This run uses the IHP SG13G2 PDK with a modified .lib file. The gates' delay, capacitance and power values were changed, so the results differ from those of the original IHP SG13G2. The other PDK files (.lef, .gds, wire RC) are unchanged.

## src/rtl/sap_pkg.sv

```systemverilog
`default_nettype none
// ============================================================================
//  Module      : sap_pkg
//  Description : Shared constants and helpers for the SAP T-state sequencer.
//  Revision    : 1.0 - initial release
// ============================================================================
package sap_pkg;

  // Default maximum number of T-states per instruction
  localparam int STATES_DEFAULT = 10;

  // Binary indices of the named T-states
  localparam int T1 = 0;
  localparam int T2 = 1;
  localparam int T3 = 2;
  localparam int T4 = 3;
  localparam int T5 = 4;
  localparam int T6 = 5;

  // Out-of-range lengths (zero or above the maximum) fall back to full length
  function automatic int unsigned clamp_len(input int unsigned len,
                                            input int unsigned states);
    return ((len == 0) || (len > states)) ? states : len;
  endfunction

endpackage : sap_pkg
`default_nettype wire

```

## src/rtl/onehot_decode.sv

```systemverilog
`default_nettype none
// ============================================================================
//  Module      : onehot_decode
//  Description : Binary index to one-hot decoder, bit0 corresponds to index 0.
//  Revision    : 1.0 - initial release
// ============================================================================
module onehot_decode #(
  parameter  int N  = 10,
  localparam int IW = $clog2(N)
) (
  input  logic [IW-1:0] i_idx,
  output logic [N-1:0]  o_onehot
);

  // One comparator per output bit; exactly one bit matches a legal index
  for (genvar g = 0; g < N; g++) begin : g_bit
    assign o_onehot[g] = (i_idx == IW'(g));
  end

endmodule : onehot_decode
`default_nettype wire

```

## src/rtl/t_state_sequencer.sv

```systemverilog
`default_nettype none
// ============================================================================
//  Module      : t_state_sequencer
//  Description : Parametrised T-state generator with enable, per-instruction
//                cycle length, early end-of-instruction and sticky halt.
//  Revision    : 1.0 - initial release
// ============================================================================
module t_state_sequencer
  import sap_pkg::*;
#(
  parameter  int STATES = STATES_DEFAULT,
  localparam int IW     = $clog2(STATES)
) (
  input  logic              CLK,
  input  logic              CLR,
  input  logic              EN,
  input  logic              HLT,
  input  logic              RUN,
  input  logic              LEN_LD,
  input  logic [IW:0]       LEN,
  input  logic              NXT,
  output logic [STATES-1:0] state,
  output logic [IW-1:0]     t_idx,
  output logic              last,
  output logic              cycle_done,
  output logic              halted
);

  localparam int LW = IW + 1;

  logic [IW-1:0] r_t_idx;
  logic [LW-1:0] r_len_q;
  logic          r_halted;
  logic          r_cycle_done;

  logic [LW-1:0] w_len_clamp;
  logic [LW-1:0] w_lim;
  logic [LW-1:0] w_idx_ext;
  logic          w_adv;
  logic          w_at_lim;
  logic          w_wrap;

  assign w_len_clamp = LW'(clamp_len(32'(LEN), STATES));
  assign w_lim       = LEN_LD ? w_len_clamp : r_len_q;
  assign w_idx_ext   = {1'b0, r_t_idx};

  // A freshly loaded length shorter than the elapsed count also wraps, so the
  // index can never run past the limit.
  assign w_at_lim = ((w_idx_ext + LW'(1)) >= w_lim);
  assign w_wrap   = NXT | w_at_lim;

  // A halt request blocks advancing on the very edge it is sampled
  assign w_adv = EN & ~r_halted & ~HLT;

  // Sticky halt: HLT has priority over RUN when both are asserted
  always_ff @(posedge CLK or posedge CLR) begin
    if (CLR) begin
      r_halted <= 1'b0;
    end else if (HLT) begin
      r_halted <= 1'b1;
    end else if (RUN) begin
      r_halted <= 1'b0;
    end
  end

  // Index, stored length and wrap pulse; a wrap restores full length for fetch
  always_ff @(posedge CLK or posedge CLR) begin
    if (CLR) begin
      r_t_idx      <= '0;
      r_len_q      <= LW'(STATES);
      r_cycle_done <= 1'b0;
    end else if (w_adv) begin
      if (w_wrap) begin
        r_t_idx      <= '0;
        r_len_q      <= LW'(STATES);
        r_cycle_done <= 1'b1;
      end else begin
        r_t_idx      <= r_t_idx + IW'(1);
        r_cycle_done <= 1'b0;
        if (LEN_LD) begin
          r_len_q <= w_len_clamp;
        end
      end
    end else begin
      r_cycle_done <= 1'b0;
    end
  end

  onehot_decode #(
    .N (STATES)
  ) u_onehot_decode (
    .i_idx    (r_t_idx),
    .o_onehot (state)
  );

  assign t_idx      = r_t_idx;
  assign cycle_done = r_cycle_done;
  assign halted     = r_halted;
  assign last       = ~r_halted & ((w_idx_ext == (w_lim - LW'(1))) | NXT);

endmodule : t_state_sequencer
`default_nettype wire

```

## config.mk

```make
export PLATFORM = ihp-sg13g2
export DESIGN_NAME = t_state_sequencer
export DESIGN_NICKNAME = d
export VERILOG_FILES = /design/src/rtl/sap_pkg.sv /design/src/rtl/onehot_decode.sv /design/src/rtl/t_state_sequencer.sv
export SDC_FILE = /design/constraint.sdc
export NUM_CORES = 1
export LEC_CHECK = 0
export BUFFER_PORTS_ARGS = -buffer_cell sg13g2_buf_2
export CAP_MARGIN = 0
export CORE_AREA = 20 20 83 86
export CTS_CLUSTER_SIZE = 5
export DETAILED_ROUTE_END_ITERATION = 6
export DIE_AREA = 0 0 103 106
export LIB_FILES = /design/modified/sg13g2_stdcell_typ_1p20V_25C.lib
export PLACE_DENSITY = 0.74
export SKIP_CTS_REPAIR_TIMING = 1
export SYNTH_ARGS = -nofsm -noshare
export SYNTH_HDL_FRONTEND = slang
export SYNTH_SLANG_ARGS = --single-unit
```

## constraint.sdc

```tcl
create_clock -name CLK -period 3 [get_ports CLK]
set_clock_uncertainty 0.05 [all_clocks]
set_input_delay 0.75 -clock CLK [delete_from_list [all_inputs] [get_ports CLK]]
set_output_delay 0.75 -clock CLK [all_outputs]
set_load 0.03 [all_outputs]
```

## ihp-sg13g2_excerpts/config.mk

```make
# Some lines of ihp-sg13g2/config.mk
# The design's config.mk overrides what is set with ?=.
export DONT_USE_CELLS += \
sg13g2_lgcp_1 \
sg13g2_sighold \
sg13g2_slgcp_1 \
sg13g2_dfrbp_2
export MIN_ROUTING_LAYER    ?= Metal2
export MAX_ROUTING_LAYER    ?= Metal5
```

## ihp-sg13g2_excerpts/tech.lef

```lef
# Some lines of ihp-sg13g2/lef/sg13g2_tech.lef
LAYER Metal1
  TYPE ROUTING ;
  DIRECTION HORIZONTAL ;
  PITCH 0.42 ;
  WIDTH 0.16 ;
END Metal1
LAYER Metal2
  TYPE ROUTING ;
  DIRECTION VERTICAL ;
  PITCH 0.48 ;
  WIDTH 0.20 ;
END Metal2
LAYER Metal3
  TYPE ROUTING ;
  DIRECTION HORIZONTAL ;
  PITCH 0.42 ;
  WIDTH 0.20 ;
END Metal3
LAYER Metal4
  TYPE ROUTING ;
  DIRECTION VERTICAL ;
  PITCH 0.48 ;
  WIDTH 0.20 ;
END Metal4
LAYER Metal5
  TYPE ROUTING ;
  DIRECTION HORIZONTAL ;
  PITCH 0.42 ;
  WIDTH 0.20 ;
END Metal5
# Some lines of ihp-sg13g2/lef/sg13g2_stdcell.lef
SITE CoreSite
  CLASS CORE ;
  SIZE 0.48 BY 3.78 ;
END CoreSite
```

## ihp-sg13g2_excerpts/setRC.tcl

```tcl
# Some lines of ihp-sg13g2/setRC.tcl
# Resistance in kohm and capacitance in pF, per um of wire. Final timing uses extracted values instead.
set_layer_rc -layer Metal2 -resistance 2.53519E-03 -capacitance 1.69121E-04
set_layer_rc -layer Metal3 -resistance 1.54329E-03 -capacitance 1.82832E-04
set_layer_rc -layer Metal4 -resistance 6.31424E-04 -capacitance 1.66454E-04
set_layer_rc -layer Metal5 -resistance 6.84051E-04 -capacitance 8.57431E-05
set_wire_rc -signal -resistance 2.07259E-03 -capacitance 1.73072E-04
set_wire_rc -clock -resistance 2.48603E-03 -capacitance 1.44812E-04
```

## ihp-sg13g2_excerpts/modified/cells.lib

```liberty
/* Modified .lib (not the original IHP SG13G2 values) */
/* An excerpt, not the whole library; the values are the modified ones that the flow read. Cells:
   for some kinds of gate, the type with the most total area after synthesis of the first run. It
   also covers part of the worst setup path after layout of the first run. Some of that path's arcs
   have their delay table, with only the index points near the path's slews and loads. The other
   tables are samples, cut to their first index points. Other cells, attributes and tables are
   omitted. */
/* /design/modified/sg13g2_stdcell_typ_1p20V_25C.lib (modified) */
library (sg13g2_stdcell_typ_1p20V_25C) {
  delay_model : table_lookup;
  capacitive_load_unit (1,pf);
  leakage_power_unit : "1pW";
  time_unit : "1ns";
  voltage_unit : "1V";
  nom_voltage : 1.2;
  power_lut_template (POWER_7x7ds1) {
    variable_1 : input_transition_time;
    variable_2 : total_output_net_capacitance;
  }
  lu_table_template (TIMING_DELAY_7x7ds1) {
    variable_1 : input_net_transition;
    variable_2 : total_output_net_capacitance;
  }
  power_lut_template (passive_POWER_7x1ds1) {
    variable_1 : input_transition_time;
  }
  cell (sg13g2_a21o_1) {
    area : 12.7008;
    cell_leakage_power : 202.619;
    pin (X) {
      direction : "output";
      function : "((A1*A2)+B1)";
      timing () {
        related_pin : "A1";
        timing_sense : positive_unate;
        timing_type : combinational;
        cell_rise (TIMING_DELAY_7x7ds1) {
          index_1 ("0.0186, 0.0966");
          index_2 ("0.001, 0.0234, 0.039");
          values ( \
            "0.0686534, 0.128741, 0.166152", \
            "0.0991465, 0.15934, 0.196733" \
          );
        }
      }
      internal_power () {
        related_pin : "B1";
        rise_power (POWER_7x7ds1) {
          index_1 ("0.0186, 0.0966, 0.174");
          index_2 ("0.001, 0.0234, 0.039");
          values ( \
            "0.00681673, 0.00727061, 0.00727218", \
            "0.00642841, 0.00681361, 0.00695987", \
            "0.00643614, 0.00669267, 0.00670959" \
          );
        }
      }
    }
    pin (A1) {
      direction : "input";
      capacitance : 0.00260888;
      rise_capacitance : 0.00260158;
      fall_capacitance : 0.00261618;
    }
    pin (A2) {
      direction : "input";
      capacitance : 0.00269505;
      rise_capacitance : 0.00273733;
      fall_capacitance : 0.00265275;
    }
    pin (B1) {
      direction : "input";
      capacitance : 0.00252636;
      rise_capacitance : 0.00258812;
      fall_capacitance : 0.00246462;
    }
  }
  cell (sg13g2_and2_1) {
    area : 9.072;
    cell_leakage_power : 132.106;
    pin (X) {
      direction : "output";
      function : "(A*B)";
      timing () {
        related_pin : "A";
        timing_sense : positive_unate;
        timing_type : combinational;
        cell_rise (TIMING_DELAY_7x7ds1) {
          index_1 ("0.0186, 0.0966");
          index_2 ("0.001, 0.0234, 0.039");
          values ( \
            "0.0709383, 0.144538, 0.1913", \
            "0.105381, 0.180022, 0.226703" \
          );
        }
      }
    }
    pin (A) {
      direction : "input";
      capacitance : 0.00284767;
      rise_capacitance : 0.00284969;
      fall_capacitance : 0.00284563;
    }
    pin (B) {
      direction : "input";
      capacitance : 0.00284045;
      rise_capacitance : 0.00290024;
      fall_capacitance : 0.00278067;
    }
  }
  cell (sg13g2_buf_2) {
    area : 9.072;
    pin (X) {
      direction : "output";
      function : "A";
      timing () {
        related_pin : "A";
        timing_sense : positive_unate;
        timing_type : combinational;
        cell_fall (TIMING_DELAY_7x7ds1) {
          index_1 ("0.0186, 0.0966");
          index_2 ("0.001, 0.0468, 0.078");
          values ( \
            "0.0952344, 0.191206, 0.246021", \
            "0.151833, 0.249832, 0.30478" \
          );
        }
      }
    }
    pin (A) {
      direction : "input";
      capacitance : 0.00343123;
      rise_capacitance : 0.00348853;
      fall_capacitance : 0.00337393;
    }
  }
  cell (sg13g2_buf_8) {
    area : 23.5872;
    cell_leakage_power : 692.69;
    pin (X) {
      direction : "output";
      function : "A";
      timing () {
        related_pin : "A";
        timing_sense : positive_unate;
        timing_type : combinational;
        cell_rise (TIMING_DELAY_7x7ds1) {
          index_1 ("0.0186, 0.0966, 0.174");
          index_2 ("0.001, 0.1872, 0.312");
          values ( \
            "0.0871578, 0.200789, 0.269222", \
            "0.146138, 0.261604, 0.329804", \
            "0.184511, 0.303039, 0.371093" \
          );
        }
      }
    }
    pin (A) {
      direction : "input";
      capacitance : 0.0112212;
      rise_capacitance : 0.0114086;
      fall_capacitance : 0.0110338;
    }
  }
  cell (sg13g2_dfrbpq_1) {
    area : 48.9888;
    cell_leakage_power : 867.877;
    pin (Q) {
      direction : "output";
      function : "IQ";
      timing () {
        related_pin : "CLK";
        timing_sense : non_unate;
        timing_type : rising_edge;
        cell_rise (TIMING_DELAY_7x7ds1) {
          index_1 ("0.0186, 0.0966, 0.174");
          index_2 ("0.001, 0.0234, 0.039");
          values ( \
            "0.2204, 0.312394, 0.37347", \
            "0.273375, 0.36618, 0.427419", \
            "0.309568, 0.402202, 0.463426" \
          );
        }
      }
    }
    pin (CLK) {
      direction : "input";
      capacitance : 0.00396064;
      rise_capacitance : 0.00424617;
      fall_capacitance : 0.00362752;
      internal_power () {
        rise_power (passive_POWER_7x1ds1) {
          index_1 ("0.0186, 0.0966");
          values ( \
            "0.0132562, 0.0127926" \
          );
        }
      }
    }
    pin (D) {
      direction : "input";
      capacitance : 0.00203006;
      rise_capacitance : 0.00201563;
      fall_capacitance : 0.0020445;
    }
    pin (RESET_B) {
      direction : "input";
      capacitance : 0.00727392;
      rise_capacitance : 0.00728812;
      fall_capacitance : 0.00726208;
    }
    ff (IQ,IQN) {
      clear : "RESET_B'";
      clocked_on : "CLK";
      next_state : "D";
    }
  }
  cell (sg13g2_inv_1) {
    area : 5.4432;
    cell_leakage_power : 109.626;
    pin (Y) {
      direction : "output";
      function : "!(A)";
      timing () {
        related_pin : "A";
        timing_sense : negative_unate;
        timing_type : combinational;
        cell_rise (TIMING_DELAY_7x7ds1) {
          index_1 ("0.0186, 0.0966, 0.174");
          index_2 ("0.001, 0.0234, 0.039");
          values ( \
            "0.0265285, 0.109517, 0.165297", \
            "0.0513851, 0.164319, 0.222321", \
            "0.0638025, 0.207729, 0.272496" \
          );
        }
      }
    }
    pin (A) {
      direction : "input";
      capacitance : 0.0040431;
      rise_capacitance : 0.00411607;
      fall_capacitance : 0.00397015;
    }
  }
  cell (sg13g2_mux2_1) {
    area : 18.144;
    cell_leakage_power : 374.435;
    pin (X) {
      direction : "output";
      function : "(!S*A0)+(S*A1)";
      timing () {
        related_pin : "A0";
        timing_sense : positive_unate;
        timing_type : combinational;
        cell_rise (TIMING_DELAY_7x7ds1) {
          index_1 ("0.0186, 0.0966");
          index_2 ("0.001, 0.0234, 0.039");
          values ( \
            "0.0692086, 0.131073, 0.169959", \
            "0.100319, 0.162475, 0.201445" \
          );
        }
      }
    }
    pin (A0) {
      direction : "input";
      capacitance : 0.00266933;
      rise_capacitance : 0.00271009;
      fall_capacitance : 0.00262856;
    }
    pin (A1) {
      direction : "input";
      capacitance : 0.00276923;
      rise_capacitance : 0.00280982;
      fall_capacitance : 0.00272863;
    }
    pin (S) {
      direction : "input";
      capacitance : 0.0048483;
      rise_capacitance : 0.00489273;
      fall_capacitance : 0.00480387;
    }
  }
  cell (sg13g2_nand2b_1) {
    area : 9.072;
    cell_leakage_power : 159.486;
    pin (Y) {
      direction : "output";
      function : "!(!A_N*B)";
    }
    pin (A_N) {
      direction : "input";
      capacitance : 0.00295968;
      rise_capacitance : 0.00299917;
      fall_capacitance : 0.00292018;
    }
    pin (B) {
      direction : "input";
      capacitance : 0.00399349;
      rise_capacitance : 0.0041497;
      fall_capacitance : 0.00383729;
    }
  }
  cell (sg13g2_nand2b_2) {
    area : 14.5152;
    pin (Y) {
      direction : "output";
      function : "!(!A_N*B)";
      timing () {
        related_pin : "A_N";
        timing_sense : positive_unate;
        timing_type : combinational;
        cell_rise (TIMING_DELAY_7x7ds1) {
          index_1 ("0.0966, 0.174");
          index_2 ("0.001, 0.0468");
          values ( \
            "0.15024, 0.246781", \
            "0.187519, 0.285645" \
          );
        }
      }
    }
    pin (A_N) {
      direction : "input";
      capacitance : 0.00290358;
      rise_capacitance : 0.00294636;
      fall_capacitance : 0.00286081;
    }
    pin (B) {
      direction : "input";
      capacitance : 0.00741267;
      rise_capacitance : 0.00753506;
      fall_capacitance : 0.00729028;
    }
  }
  cell (sg13g2_nor2b_2) {
    area : 12.7008;
    pin (Y) {
      direction : "output";
      function : "!(A+!B_N)";
      timing () {
        related_pin : "B_N";
        timing_sense : positive_unate;
        timing_type : combinational;
        cell_rise (TIMING_DELAY_7x7ds1) {
          index_1 ("0.0186, 0.0966, 0.174");
          index_2 ("0.001, 0.0468");
          values ( \
            "0.0730583, 0.199003", \
            "0.108423, 0.234478", \
            "0.131902, 0.258694" \
          );
        }
      }
    }
    pin (A) {
      direction : "input";
      capacitance : 0.00680598;
      rise_capacitance : 0.00699358;
      fall_capacitance : 0.0066184;
    }
    pin (B_N) {
      direction : "input";
      capacitance : 0.00321656;
      rise_capacitance : 0.00327002;
      fall_capacitance : 0.0031631;
    }
  }
  cell (sg13g2_nor3_1) {
    area : 9.072;
    cell_leakage_power : 77.969;
    pin (Y) {
      direction : "output";
      function : "!(A+B+C)";
      internal_power () {
        related_pin : "C";
        rise_power (POWER_7x7ds1) {
          index_1 ("0.0186, 0.0966");
          index_2 ("0.001, 0.0234");
          values ( \
            "0.00380574, 0.00422437", \
            "0.00363279, 0.00394952" \
          );
        }
      }
    }
    pin (A) {
      direction : "input";
      capacitance : 0.00361318;
      rise_capacitance : 0.00356416;
      fall_capacitance : 0.00366218;
    }
    pin (B) {
      direction : "input";
      capacitance : 0.00362671;
      rise_capacitance : 0.00361518;
      fall_capacitance : 0.00363826;
    }
    pin (C) {
      direction : "input";
      capacitance : 0.00347851;
      rise_capacitance : 0.00357142;
      fall_capacitance : 0.00338561;
    }
  }
  cell (sg13g2_nor4_2) {
    area : 21.7728;
    pin (Y) {
      direction : "output";
      function : "!(A+B+C+D)";
      timing () {
        related_pin : "D";
        timing_sense : negative_unate;
        timing_type : combinational;
        cell_rise (TIMING_DELAY_7x7ds1) {
          index_1 ("0.0186, 0.0966, 0.174");
          index_2 ("0.001, 0.0468");
          values ( \
            "0.0579073, 0.31612", \
            "0.0804796, 0.339944", \
            "0.0971013, 0.365337" \
          );
        }
      }
    }
    pin (A) {
      direction : "input";
      capacitance : 0.00691066;
      rise_capacitance : 0.00683082;
      fall_capacitance : 0.00699048;
    }
    pin (B) {
      direction : "input";
      capacitance : 0.00686059;
      rise_capacitance : 0.00683977;
      fall_capacitance : 0.0068814;
    }
    pin (C) {
      direction : "input";
      capacitance : 0.00680647;
      rise_capacitance : 0.00684018;
      fall_capacitance : 0.00677276;
    }
    pin (D) {
      direction : "input";
      capacitance : 0.00664076;
      rise_capacitance : 0.00686242;
      fall_capacitance : 0.00641911;
    }
  }
  cell (sg13g2_o21ai_1) {
    area : 9.072;
    cell_leakage_power : 160.833;
    pin (Y) {
      direction : "output";
      function : "!((A1+A2)*B1)";
      timing () {
        related_pin : "A2";
        timing_sense : negative_unate;
        timing_type : combinational;
        cell_fall (TIMING_DELAY_7x7ds1) {
          index_1 ("0.0186, 0.0966");
          index_2 ("0.001, 0.0234");
          values ( \
            "0.0519056, 0.176448", \
            "0.0825866, 0.222738" \
          );
        }
      }
    }
    pin (A1) {
      direction : "input";
      capacitance : 0.0043493;
      rise_capacitance : 0.00446879;
      fall_capacitance : 0.00422981;
    }
    pin (A2) {
      direction : "input";
      capacitance : 0.00430937;
      rise_capacitance : 0.00455053;
      fall_capacitance : 0.00406822;
    }
    pin (B1) {
      direction : "input";
      capacitance : 0.00414042;
      rise_capacitance : 0.00425651;
      fall_capacitance : 0.00402434;
    }
  }
  cell (sg13g2_or3_1) {
    area : 12.7008;
    cell_leakage_power : 212.146;
    pin (X) {
      direction : "output";
      function : "(A+B+C)";
      timing () {
        related_pin : "A";
        timing_sense : positive_unate;
        timing_type : combinational;
        cell_rise (TIMING_DELAY_7x7ds1) {
          index_1 ("0.0186, 0.0966");
          index_2 ("0.001, 0.0234, 0.039");
          values ( \
            "0.0574552, 0.117655, 0.156557", \
            "0.0938434, 0.154395, 0.193261" \
          );
        }
      }
    }
    pin (A) {
      direction : "input";
      capacitance : 0.00259423;
      rise_capacitance : 0.00260481;
      fall_capacitance : 0.00258366;
    }
    pin (B) {
      direction : "input";
      capacitance : 0.00252763;
      rise_capacitance : 0.00256438;
      fall_capacitance : 0.00249088;
    }
    pin (C) {
      direction : "input";
      capacitance : 0.00240308;
      rise_capacitance : 0.00249939;
      fall_capacitance : 0.00230678;
    }
  }
  cell (sg13g2_xnor2_1) {
    area : 14.5152;
    cell_leakage_power : 303.837;
    pin (Y) {
      direction : "output";
      function : "!(A^B)";
      timing () {
        related_pin : "A";
        timing_sense : non_unate;
        timing_type : combinational;
        cell_rise (TIMING_DELAY_7x7ds1) {
          index_1 ("0.0186, 0.0966, 0.174");
          index_2 ("0.001, 0.0234, 0.039");
          values ( \
            "0.0772425, 0.264709, 0.392413", \
            "0.116352, 0.310388, 0.438608", \
            "0.140647, 0.349841, 0.479169" \
          );
        }
      }
    }
    pin (A) {
      direction : "input";
      capacitance : 0.00747698;
      rise_capacitance : 0.00752112;
      fall_capacitance : 0.00743284;
    }
    pin (B) {
      direction : "input";
      capacitance : 0.00676745;
      rise_capacitance : 0.00679578;
      fall_capacitance : 0.00673912;
    }
  }
}
```

The following results are with the modified .lib, not the original.
; Word level (Yosys, flattened, before mapping)
; Index checks and enable logic that the tools add are counted.
[totals]
reg_bits = 11
latch_bits = 0
ramBits = 0
romBits = 0
inputBits = 12
output_inout_bits = 17
n_memories = 0
[op_classes]
addsub = 3
multipliers = 0
div_mod_pow = 0
magnitude_cmp = 2
eq_ne = 10
shifts = 0
n_mux = 8
bitwise_logic = 7
reduce_logical = 4
[op_table]
columns = op, count
row1 = $eq A4 B3 Y1 const B, 4
row2 = $mux W5, 3
row3 = $eq A4 B2 Y1 const B, 2
row4 = $eq A4 B4 Y1 const B, 2
row5 = $add A4 B1 Y5 const B, 1
row6 = $eq A4 B5 Y1, 1
row7 = $ge A5 B5 Y1, 1
row8 = $gt A5 B4 Y1 const B, 1
row9 = $logic_not A5 Y1, 1
row10 = $sub A5 B1 Y5 const B, 1
row11 = $add A4 B1 Y4 const B, 1
row12 = $eq A4 B1 Y1 const B, 1
row13 = $logic_not A4 Y1, 1
row14 = $mux W1, 4
row15 = $mux W4, 1
row16 = $and A1 B1 Y1, 3
row17 = $not A1 Y1, 2
row18 = $or A1 B1 Y1, 2
row19 = $reduce_bool A2 Y1, 1
row20 = $logic_or A1 B1 Y1, 1

; Depth between registers and ports, before layout
; Gate-level depths: netlist of the first run.
[logic_depth]
word_depth = 8
ltp_mapped = 9
mapped_depth_nobuf = 7

; Cells and area by module
; A second synthesis of the first run with hierarchy kept.
[hier_totals]
hier_cells = 143
hier_area_um2 = 1876.1
[by_module_without_submodules]
columns = mod, instances, cells_per_inst, area_each_um2, seq_area_each_um2
row1 = t_state_sequencer, 1, 128, 1729.1, 538.9
row2 = onehot_decode, 1, 15, 147.0, 0.0

; Least setup slack after synthesis of the first run
; OpenSTA, ideal clock, no wires.
[synth_path]
kind = input -> output
start = input LEN[4]
end = output last
t_arrival_ns = 1.860
required_ns = 2.200
path_slack_ns = 0.340
path_stages = 7
path_buffers = 0
path_cell_list = nand2b_2 nor4_2 nand2b_2 o21ai_1 nand2b_1 o21ai_1 nor2b_1
[synth_via]
elab_chain_len = 8
elab_cells_between_ends = 9
classes_between = add/sub: 1 / order compare: 1 / eq/ne: 1 / mux: 2 / bitwise: 2 / reduce/logical: 2
[synth_lines]
columns = item, line
row1 = "start, declared", t_state_sequencer.sv:20  ; input logic [IW:0] LEN,
row2 = $gt A5 B4 Y1 or $logic_not A5 Y1 (tied branches), sap_pkg.sv:23  ; return ((len == 0) || (len > states)) ? states : len;
row3 = $logic_or A1 B1 Y1, sap_pkg.sv:23
row4 = $mux W5 *, sap_pkg.sv:23
row5 = $mux W5 *, n/a
row6 = $sub A5 B1 Y5 *, t_state_sequencer.sv:99  ; assign last = ~r_halted & ((w_idx_ext == (w_lim - LW'(1))) | NXT);
row7 = $eq A4 B5 Y1 *, t_state_sequencer.sv:99
row8 = $or A1 B1 Y1 *, t_state_sequencer.sv:99
row9 = $and A1 B1 Y1 *, t_state_sequencer.sv:99
row10 = "end, declared", t_state_sequencer.sv:24  ; output logic last,
; Mark *: on every way between the ends. The rest lies on a longest branch, timed or not.

; Worst setup path after layout of the first run
; Ends and elaborated chain as after synthesis.

; Cells and area after synthesis of the first run, for the excerpt's cell types
[synth_cell_usage]
columns = cell_type, count, total_area_um2
row1 = dfrbpq_1, 11, 538.9
row2 = nor3_1, 19, 172.4
row3 = a21o_1, 9, 114.3
row4 = o21ai_1, 8, 72.6
row5 = buf_8, 2, 47.2
row6 = and2_1, 5, 45.4
row7 = nand2b_1, 5, 45.4
row8 = nand2b_2, 3, 43.5
row9 = nor4_2, 2, 43.5
row10 = inv_1, 6, 32.7
row11 = xnor2_1, 2, 29.0
row12 = buf_2, 3, 27.2
row13 = or3_1, 2, 25.4
row14 = mux2_1, 1, 18.1
row15 = other types (16), 44, 415.4
row16 = total, 122, 1671.0

; Cell delays on the worst setup path of the routed design of the first run
; Loads are pin plus wire capacitance. Wire resistance can move a delay away from a plain table lookup.
[layout_launch]
kind = input -> output
port_arrival_ns = 0.7500
[layout_arcs]
columns = cell_type, arc, edges, wire_delay_in_ns, in_slew_ns, output_load_pF, arc_delay_ns
row1 = buf_2, A->X, fall->fall, 0.0000, 0.0001, 0.0107, 0.1020
row2 = nand2b_2, A_N->Y, fall->fall, 0.0001, 0.0440, 0.0157, 0.1818
row3 = nor4_2, D->Y, fall->rise, 0.0002, 0.0928, 0.0094, 0.1270
row4 = nand2b_2, A_N->Y, rise->rise, 0.0001, 0.1324, 0.0154, 0.1981
row5 = o21ai_1, A2->Y, rise->fall, 0.0002, 0.0734, 0.0083, 0.1177
row6 = nand2b_1, A_N->Y, fall->fall, 0.0001, 0.0998, 0.0053, 0.1600
row7 = o21ai_1, A1->Y, fall->rise, 0.0000, 0.0741, 0.0088, 0.1883
row8 = nor2b_2, B_N->Y, rise->rise, 0.0001, 0.1593, 0.0134, 0.1618
row9 = buf_8, A->X, rise->rise, 0.0001, 0.0775, 0.0336, 0.1516
[layout_capture]
t_arrival_ns = 2.1398
required_ns = 2.2000
path_slack_ns = 0.0602

The following results are with the modified .lib, not the original.
==> metrics.yaml, run 1 <==
status:
  outcome: "finished clean"
pwr:
  swShare: 0.406
  clkPwrFrac: 0.082
  vdd_ir_drop_max_v: 0.00284
  cellPowerDensity_mw_per_mm2: 354
  power_mw: 0.714
  p_leak_nw: 180
  p_seq_frac: 0.442
  combinationalPowerShare: 0.476
  p_int_mw: 0.424
  power.switching_mw: 0.290
floorplanning:
  nWellTaps: 0
  die_w_um: 103
  start_util: 0.443
  die_h_um: 106
  ios: 29
  rows: 16
  die_area_mm2: 0.0109
  core_mm2: 0.00377
setup_path:
  rr_endpoint: "t_idx[0]$_DFFE_PP0P_"
  cpMaxStageDelayCell: "nand2b_2"
  arrival_ns: 2.14
  r2r_start: "t_idx[1]$_DFFE_PP0P_"
  reg2reg_depth: 9
  criticalPathCategory: "input pin to output port"
  worst_setup_path_start_kind: "input pin"
  path_buf_inv: 2
  cp-end-kind: "output port"
  worstPathRequired_ns: 2.20
  max_stage_delay_ns: 0.20
  path_cells: "buf_2 -> nand2b_2 -> nor4_2 -> nand2b_2 -> o21ai_1 -> nand2b_1 -> o21ai_1 -> nor2b_2 -> buf_8"
  cp_top_family: "simple AND/OR/NAND/NOR gates"
  regToRegSetupSlack_ns: 0.75
  critical_path.max_fanout: 3
sta:
  tns_ns: 0
  relSlewSlack: 0.849
  min_period_over_period: 0.980
  tightest_slew_ns: 0.378
  finalHoldViolations: 0
  drv_fanout: 0
  period_needed_ns: 2.94
  fmax_mhz: 340
  finalSetupViolCount: 0
  fin_hold_ws_ns: 0.376
  worst_slack_ns: 0.0602
  maxSlewViolCount: 0
logic_synthesis:
  synth.area.top_cells: "dfrbpq_1 (32%), nor3_1 (10%), a21o_1 (6.8%), nor2_1 (5.2%), o21ai_1 (4.3%)"
  syn_area_mm2: 0.00167
  synth_top_cell_by_area: "dfrbpq_1"
  netlist_instances: 122
  yosys_most_used_dff: "dfrbpq_1"
  ys_ff_latch: 11
  synth.avg_cell_area_um2: 13.7
  seq_area_frac_synth: 0.322
  yosys_warnings: 1
  synth_fp_nets: 134
  synth_cell_types: 30
  synth_top_area_frac: 0.322
min_path:
  min-delay-path-class: "flop to flop"
  whs_path_depth: 1
  holdPathEnd: "r_len_q[1]$_DFFE_PP1P_"
  holdCritStartpoint: "r_len_q[1]$_DFFE_PP1P_"
clocking:
  root_buffer: "buf_2"
  cts_buffers: 3
  clkTransAtPathRegs_ns: 0.14
  cts_tree: "built"
  h-tree-depth: 1
  cts_sinks: 11
  cts_max_path_buffers: 2
  clock_latency_ns: 0.30
global_route:
  grt_pass1_vias: 931
  gr-usage-metal2: 0.135
  grt_pass1_wl_mm: 5.75
  grt_util_metal4: 0
  antenna_found_initial: 0
  grt_usage: 0.0461
  busiest_layer: "Metal2"
  grt_max_degree: 9
  overflow: 0
  groute.layer.metal3.usage: 0.0612
final_layout:
  nets: 175
  mostFrequentLayoutCells: "buf_2 (31), nor3_1 (19), nor2_1 (12), buf_1 (11), dfrbpq_1 (10)"
  final_common_cell: "buf_2"
  regArea_um2: 541
  fillCellCount: 234
  design_area_mm2: 0.00202
  areaGrowthSynthToFinish_pct: 20.7
  multi_input_area_mm2: 0.00103
  drive_gt1_frac: 0.284
  diodes: 0
routing:
  post-route-drc-count: 0
  dr_total_vias: 990
  drt_wl_total_mm: 3.64
  antenna_left: 0
  drtIter0Drc: 97
  dr.pass1.iters: 4
  wl_per_cell_um: 22.5
  via_per_inst: 6.11
place:
  dp_slack_ns: 0.0447
  portBuffers: 28
  place_congestion: 0.509
  dp_hpwl_mm: 2.98
  place_area_mm2: 0.00194
run:
  drv_cap: 0
-- stage by stage --
step,util,std cells
final,0.535,162
after CTS,0.523,160
after detailed placement,0.514,156
after floorplan,-,122
after global placement,0.514,156
after global routing,0.535,162
-- flip-flops by register name (all words and copies together), names as in the netlist --
name        count
r_len_q         5
t_idx           4
cycle_done      1
halted          1
-- worst max path at each step --
stage / from / slack, ns / end / cells past startpoint
4_1_cts: LEN[4] / 0.03 / last / 9
5_1_grt: LEN[4] / -0.01 / last / 9
3_3_place_gp: LEN[4] / 0.09 / last / 9
3_5_place_dp: LEN[4] / 0.04 / last / 9
6_report: LEN[4] / 0.06 / last / 9
2_1_floorplan: LEN[4] / 0.34 / last / 7
-- routing by layer --
| layer | up-vias | routed length [µm] |
|---|---|---|
| Metal4 | 0 | 72 |
| Metal1 | 519 | - |
| Metal3 | 23 | 1360 |
| Metal2 | 448 | 2210 |
| Metal5 | - | 0 |
-- synthesized netlist by cell type (all sizes together) (3+ instances only) --
cell     n
dfrbpq  11
buf      6
nor2b    4
inv      6
o21ai    8
nor3    20
nor4     3
nand3    3
a21oi    3
and2     5
nand2b   8
a21o     9
nor2    12
nand2    8
-- final cells by class --
class                           count  share of cell area
Clock buffer                        3              0.0135
Sequential cell                    11               0.268
Timing Repair Buffer               42               0.192
Clock inverter                      1             0.00270
Multi-Input combinational cell     99               0.508
Inverter                            6              0.0162
-- power by group through the flow --
stage | clock network (mW) | registers [mW] | logic [mW]
floorplan | 0 | 0.336 | 0.253
detailed placement | 0 | 0.321 | 0.332
finish | 0.0583 | 0.315 | 0.340
global placement | 0 | 0.320 | 0.325
global route | 0.0654 | 0.318 | 0.364
CTS | 0.0587 | 0.314 | 0.334
-- logic make-up after synthesis --
| logic type | share of synthesized area |
|---|---|
| buf+inv | 0.0684 |
| compound gates | 0.158 |
| mux | 0.0109 |
| flops | 0.322 |
| simple gates | 0.422 |
| xor+xnor | 0.0174 |
Power figures use the tool's default switching activity.
==> inputs of run 2 (changes only) <==
--- a/config.mk
+++ b/config.mk
@@ -12,8 +12,9 @@
 export DETAILED_ROUTE_END_ITERATION = 6
 export DIE_AREA = 0 0 103 106
 export LIB_FILES = /design/modified/sg13g2_stdcell_typ_1p20V_25C.lib
-export PLACE_DENSITY = 0.74
+export PLACE_DENSITY = 0.65
 export SKIP_CTS_REPAIR_TIMING = 1
+export SLEW_MARGIN = 20
 export SYNTH_ARGS = -nofsm -noshare
 export SYNTH_HDL_FRONTEND = slang
 export SYNTH_SLANG_ARGS = --single-unit
The following results are with the modified .lib, not the original.
==> run 2 against run 1 <==
Critical path depth grew 1; global-route usage increased by 0.077 points; worst hold slack barely moved; core utilization shrank 0.67 points; critical path type unchanged.
==> metrics.yaml, run 2 (synthesis gave the netlist of run 1 again) <==
pwr:
  vdd_ir_drop_max_v: 0.00423  # +49%
  cellPowerDensity_mw_per_mm2: 357  # +0.95%
  p_leak_nw: 186  # +3.5%
final_layout:
  fillCellCount: 230  # -1.7%
  top_register: "r_len_q"
  largest_reg_flops: 5  # unchanged
  diodes: 0  # unchanged
  nets: 174  # -0.57%
  final_common_cell: "buf_2"
  areaGrowthSynthToFinish_pct: 19.2
  drive_gt1_frac: 0.267  # -0.0169
  mostFrequentLayoutCells: "buf_2 (32), nor3_1 (19), nor2_1 (12), dfrbpq_1 (11), buf_1 (11)"
floorplanning:
  ios: 29  # unchanged
  die_h_um: 106  # unchanged
  die_area_mm2: 0.0109  # unchanged
  start_util: 0.443  # unchanged
  rows: 16  # unchanged
  nWellTaps: 0  # unchanged
  core_mm2: 0.00377  # unchanged
  die_w_um: 103  # unchanged
routing:
  wl_per_cell_um: 22.9  # +1.8%
  dr_total_vias: 960  # -3.0%
  antenna_left: 0  # unchanged
  dr.pass1.iters: 4  # unchanged
  drt_wl_total_mm: 3.68  # +1.1%
  drtIter0Drc: 37  # -62%
  post-route-drc-count: 0  # unchanged
  via_per_inst: 5.96  # -2.4%
place:
  dp_slack_ns: 0.0705  # +0.0258 ns
  dp_hpwl_mm: 2.98  # about the same
  portBuffers: 28  # unchanged
  place_congestion: 0.521  # +2.4%
clocking:
  cts_max_path_buffers: 2  # unchanged
  clock_latency_ns: 0.32  # +0.02 ns
  root_buffer: "buf_2"
  h-tree-depth: 1  # unchanged
  clkTransAtPathRegs_ns: 0.12  # -0.02 ns
  cts_tree: "built"
  cts_buffers: 3  # unchanged
  cts_sinks: 11  # unchanged
run:
  drv_cap: 0  # unchanged
setup_path:
  regToRegSetupSlack_ns: 0.87  # +0.12 ns
  arrival_ns: 2.08  # -0.06 ns
  worstPathRequired_ns: 2.20  # about the same
  cp-end-kind: "output port"
  criticalPathCategory: "input pin to output port"
  worst_setup_path_start_kind: "input pin"
  critical_path.max_fanout: 5  # +2
sta:
  min_period_over_period: 0.958  # -0.0215
  finalHoldViolations: 0  # unchanged
  drv_fanout: 0  # unchanged
  rsz0062_at_grt: "no"
  fin_hold_ws_ns: 0.376  # +0.0000330 ns
  period_needed_ns: 2.88  # -0.0645 ns
  maxSlewViolCount: 0  # unchanged
  relSlewSlack: 0.822  # -0.0268
  finalSetupViolCount: 0  # unchanged
  fmax_mhz: 348  # +2.2%
  worst_slack_ns: 0.125  # +0.0645 ns
  tightest_slew_ns: 0.445  # +0.0673 ns
  tns_ns: 0  # unchanged
global_route:
  grt_pass1_vias: 942  # +1.2%
  overflow: 0  # unchanged
  antenna_found_initial: 0  # unchanged
  grt_usage: 0.0469  # +0.000771
  grt_max_degree: 9  # unchanged
  grt_pass1_wl_mm: 5.67  # -1.4%
min_path:
  min-delay-path-class: "flop to flop"
status:
  outcome: "finished clean"
-- run 2: through the flow --
stage	std cells	total power, mW	util	instance area, µm²
2_1_floorplan	122	0.588	-	1670
3_3_place_gp	155	0.649	0.511	1930
3_5_place_dp	155	0.654	0.511	1930
4_1_cts	159	0.710	0.519	1960
5_1_grt	161	0.749	0.528	1990
6_report	161	0.711	0.528	1990
-- run 2: where the power goes --
part	switching (mW)	total (mW)	internal (mW)
sequential	0.0323	0.313	0.281
clock	0.0428	0.0596	0.0166
combinational	0.216	0.339	0.123
-- run 2: worst paths after layout --
check,startpoint,end,cells after the start
setup reg to reg,t_idx[0]$_DFFE_PP0P_,t_idx[1]$_DFFE_PP0P_,7
hold / removal,r_len_q[0]$_DFFE_PP0P_,r_len_q[0]$_DFFE_PP0P_,1
max in group asynchronous,CLR,t_idx[2]$_DFFE_PP0P_,3
hold reg to reg,r_len_q[0]$_DFFE_PP0P_,r_len_q[0]$_DFFE_PP0P_,1
setup / recovery,LEN[2],last,10
min in group asynchronous,CLR,r_len_q[2]$_DFFE_PP0P_,2
-- run 2: worst max-delay path, stage by stage --
cell	delay, ns
buf_2	0.13
nor3_1	0.14
nor4_2	0.07
nand2b_2	0.17
buf_1	0.13
a221oi_1	0.12
nand2b_1	0.12
o21ai_1	0.14
nor2b_2	0.15
buf_8	0.15
-- run 2: final cells by class --
| type | instances | area, µm² | share of cell area |
|---|---|---|---|
| Multi-Input combinational cell | 99 | 1020 | 0.513 |
| Sequential cell | 11 | 539 | 0.270 |
| Timing Repair Buffer | 41 | 367 | 0.184 |
| Inverter | 6 | 32.7 | 0.0164 |
| Clock buffer | 3 | 27.2 | 0.0137 |
| Clock inverter | 1 | 5.44 | 0.00273 |
-- run 2: layer usage --
layer	GRT usage	routed length [µm]	vias to the layer above
Metal5	0	0	-
Metal3	0.0727	1570	12
Metal4	0	31	0
Metal2	0.122	2080	431
Metal1	-	-	517
==> inputs of run 3 (changes only) <==
--- a/config.mk
+++ b/config.mk
@@ -11,6 +11,7 @@
 export CTS_CLUSTER_SIZE = 5
 export DETAILED_ROUTE_END_ITERATION = 6
 export DIE_AREA = 0 0 103 106
+export GPL_TIMING_DRIVEN = 0
 export LIB_FILES = /design/modified/sg13g2_stdcell_typ_1p20V_25C.lib
 export PLACE_DENSITY = 0.65
 export SKIP_CTS_REPAIR_TIMING = 1
The following results are with the modified .lib, not the original.
==> run 3 against run 2 <==
Wire length increased by 7.9%; sequential power decreased by 2%; sequential share of layout area decreased by 2.8 points; non-clock buffer count increased by 11; via count increased by 6.6%; critical path depth increased by 1; register-to-register slack got worse by 0.24 ns; first-iteration DRC count increased by 70%; power increased by 9.9%; clock power decreased by 3%; design area increased by 12%; critical path type unchanged; largest power group unchanged.
==> metrics.yaml, run 3 (synthesis gave the netlist of run 1 again) <==
clocking:
  cts_sinks: 11  # unchanged
  clkTransAtPathRegs_ns: 0.13  # about the same
  root_buffer: "buf_2"
  cts_tree: "built"
  clock_latency_ns: 0.30  # -0.02 ns
  cts_buffers: 3  # unchanged
  cts_max_path_buffers: 2  # unchanged
  h-tree-depth: 1  # unchanged
routing:
  dr_total_vias: 1023  # +6.6%
  dr.pass1.iters: 4  # unchanged
  wl_per_cell_um: 23.1  # +0.98%
  via_per_inst: 5.95  # -0.25%
  wl_metal4_um: 83  # +170%
  post-route-drc-count: 0  # unchanged
  drtIter0Drc: 63  # +70%
  drt_wl_total_mm: 3.97  # +7.9%
  antenna_left: 0  # unchanged
  wl_metal3_mm: 1.62  # +2.7%
  wirelength_metal2_mm: 2.27  # +9.4%
floorplanning:
  ios: 29  # unchanged
  die_w_um: 103  # unchanged
  rows: 16  # unchanged
  die_area_mm2: 0.0109  # unchanged
  core_mm2: 0.00377  # unchanged
  die_h_um: 106  # unchanged
  nWellTaps: 0  # unchanged
  start_util: 0.443  # unchanged
setup_path:
  cp_top_family: "simple AND/OR/NAND/NOR gates"
  worst_setup_path_start_kind: "input pin"
  path_buf_inv: 4  # +1
  arrival_ns: 2.09  # about the same
  cp-end-kind: "output port"
  worstPathRequired_ns: 2.20  # about the same
  criticalPathCategory: "input pin to output port"
  max_stage_delay_ns: 0.17  # about the same
  critical_path.max_fanout: 6  # +1
  cpMaxStageDelayCell: "nand2b_2"
  path_cells: "buf_16 -> buf_16 -> nand2b_2 -> nor4_2 -> nand2b_2 -> buf_1 -> a221oi_1 -> nand2b_1 -> o21ai_1 -> nor2b_2 -> buf_8"
global_route:
  grt_pass1_wl_mm: 6.13  # +8.1%
  grt_usage: 0.0503  # +0.00337
  grt_pass1_vias: 1020  # +8.3%
  grt_max_degree: 9  # unchanged
  antenna_found_initial: 0  # unchanged
  overflow: 0  # unchanged
final_layout:
  fin_cells: 172  # +6.8%
  drive_gt1_frac: 0.326  # +0.0585
  diodes: 0  # unchanged
  final_common_cell: "buf_2"
  fillCellCount: 211  # -8.3%
  nets: 185  # +6.3%
  top_register: "r_len_q"
  design_area_mm2: 0.00223  # +12%
  largest_reg_flops: 5  # unchanged
  mostFrequentLayoutCells: "buf_2 (33), nor3_1 (18), buf_1 (14), nor2_1 (12)"
  areaGrowthSynthToFinish_pct: 33.7
sta:
  finalSetupViolCount: 0  # unchanged
  tns_ns: 0  # unchanged
  maxSlewViolCount: 0  # unchanged
  period_needed_ns: 2.89  # +0.0172 ns
  fmax_mhz: 346  # -0.59%
  tightest_slew_ns: 0.485  # +0.0399 ns
  finalHoldViolations: 0  # unchanged
  relSlewSlack: 0.806  # -0.0159
  min_period_over_period: 0.964  # +0.00573
  worst_slack_ns: 0.108  # -0.0172 ns
  drv_fanout: 0  # unchanged
pwr:
  cellPowerDensity_mw_per_mm2: 350  # -2.0%
  vdd_ir_drop_max_v: 0.00272  # -36%
  p_leak_nw: 168  # -9.7%
place:
  dp_slack_ns: -0.288  # -0.358 ns
  dp_hpwl_mm: 3.10  # +3.9%
  place_area_mm2: 0.00198  # +2.9%
  placedCellCount: 158  # +1.9%
  place_congestion: 0.529  # +1.5%
  portBuffers: 28  # unchanged
min_path:
  min-delay-path-class: "flop to flop"
run:
  drv_cap: 0  # unchanged
status:
  outcome: "finished clean"
-- run 3: cell type report --
type / count / area [µm²] / share of cell area
timing repair buffer: 46 / 506 / 0.227
clock inverter: 1 / 5.44 / 0.00244
clock buffer: 3 / 27.2 / 0.0122
buffer: 6 / 81.6 / 0.0366
sequential: 11 / 543 / 0.243
inverter: 6 / 32.7 / 0.0146
multi-input combinational: 99 / 1040 / 0.465
-- run 3: path summary, 6_finish.rpt --
check                      slack (ns)  cells after the start                   start                     end
max                              0.11                     11                  LEN_LD                    last
min                              0.37                      1  r_len_q[0]$_DFFE_PP0P_  r_len_q[0]$_DFFE_PP0P_
max reg2reg                      0.63                     11    t_idx[0]$_DFFE_PP0P_    t_idx[1]$_DFFE_PP0P_
min reg2reg                      0.37                      1  r_len_q[0]$_DFFE_PP0P_  r_len_q[0]$_DFFE_PP0P_
max in group asynchronous        1.39                      3                     CLR  r_len_q[2]$_DFFE_PP0P_
min in group asynchronous        0.85                      2                     CLR    t_idx[0]$_DFFE_PP0P_
-- run 3: routing by layer --
| metal | share of wire | up-vias | global-route usage |
|---|---|---|---|
| Metal1 | - | 540 | - |
| Metal2 | 0.57 | 461 | 0.127 |
| Metal3 | 0.41 | 22 | 0.0806 |
| Metal4 | 0.021 | 0 | 0 |
| Metal5 | 0 | - | 0 |
-- run 3: where the power goes --
group          internal (mW)  switching, mW
combinational          0.173          0.245
clock                 0.0166         0.0409
sequential             0.283         0.0228
total                  0.473          0.309
-- run 3: per-stage QoR --
step / hold slack [ns] / utilization / power, mW
3_3_place_gp: 0.322 / 0.510 / 0.670
3_5_place_dp: 0.329 / 0.525 / 0.691
5_1_grt: 0.384 / 0.592 / 0.826
2_1_floorplan: 0.310 / - / 0.588
4_1_cts: 0.373 / 0.534 / 0.744
6_report: 0.370 / 0.592 / 0.782
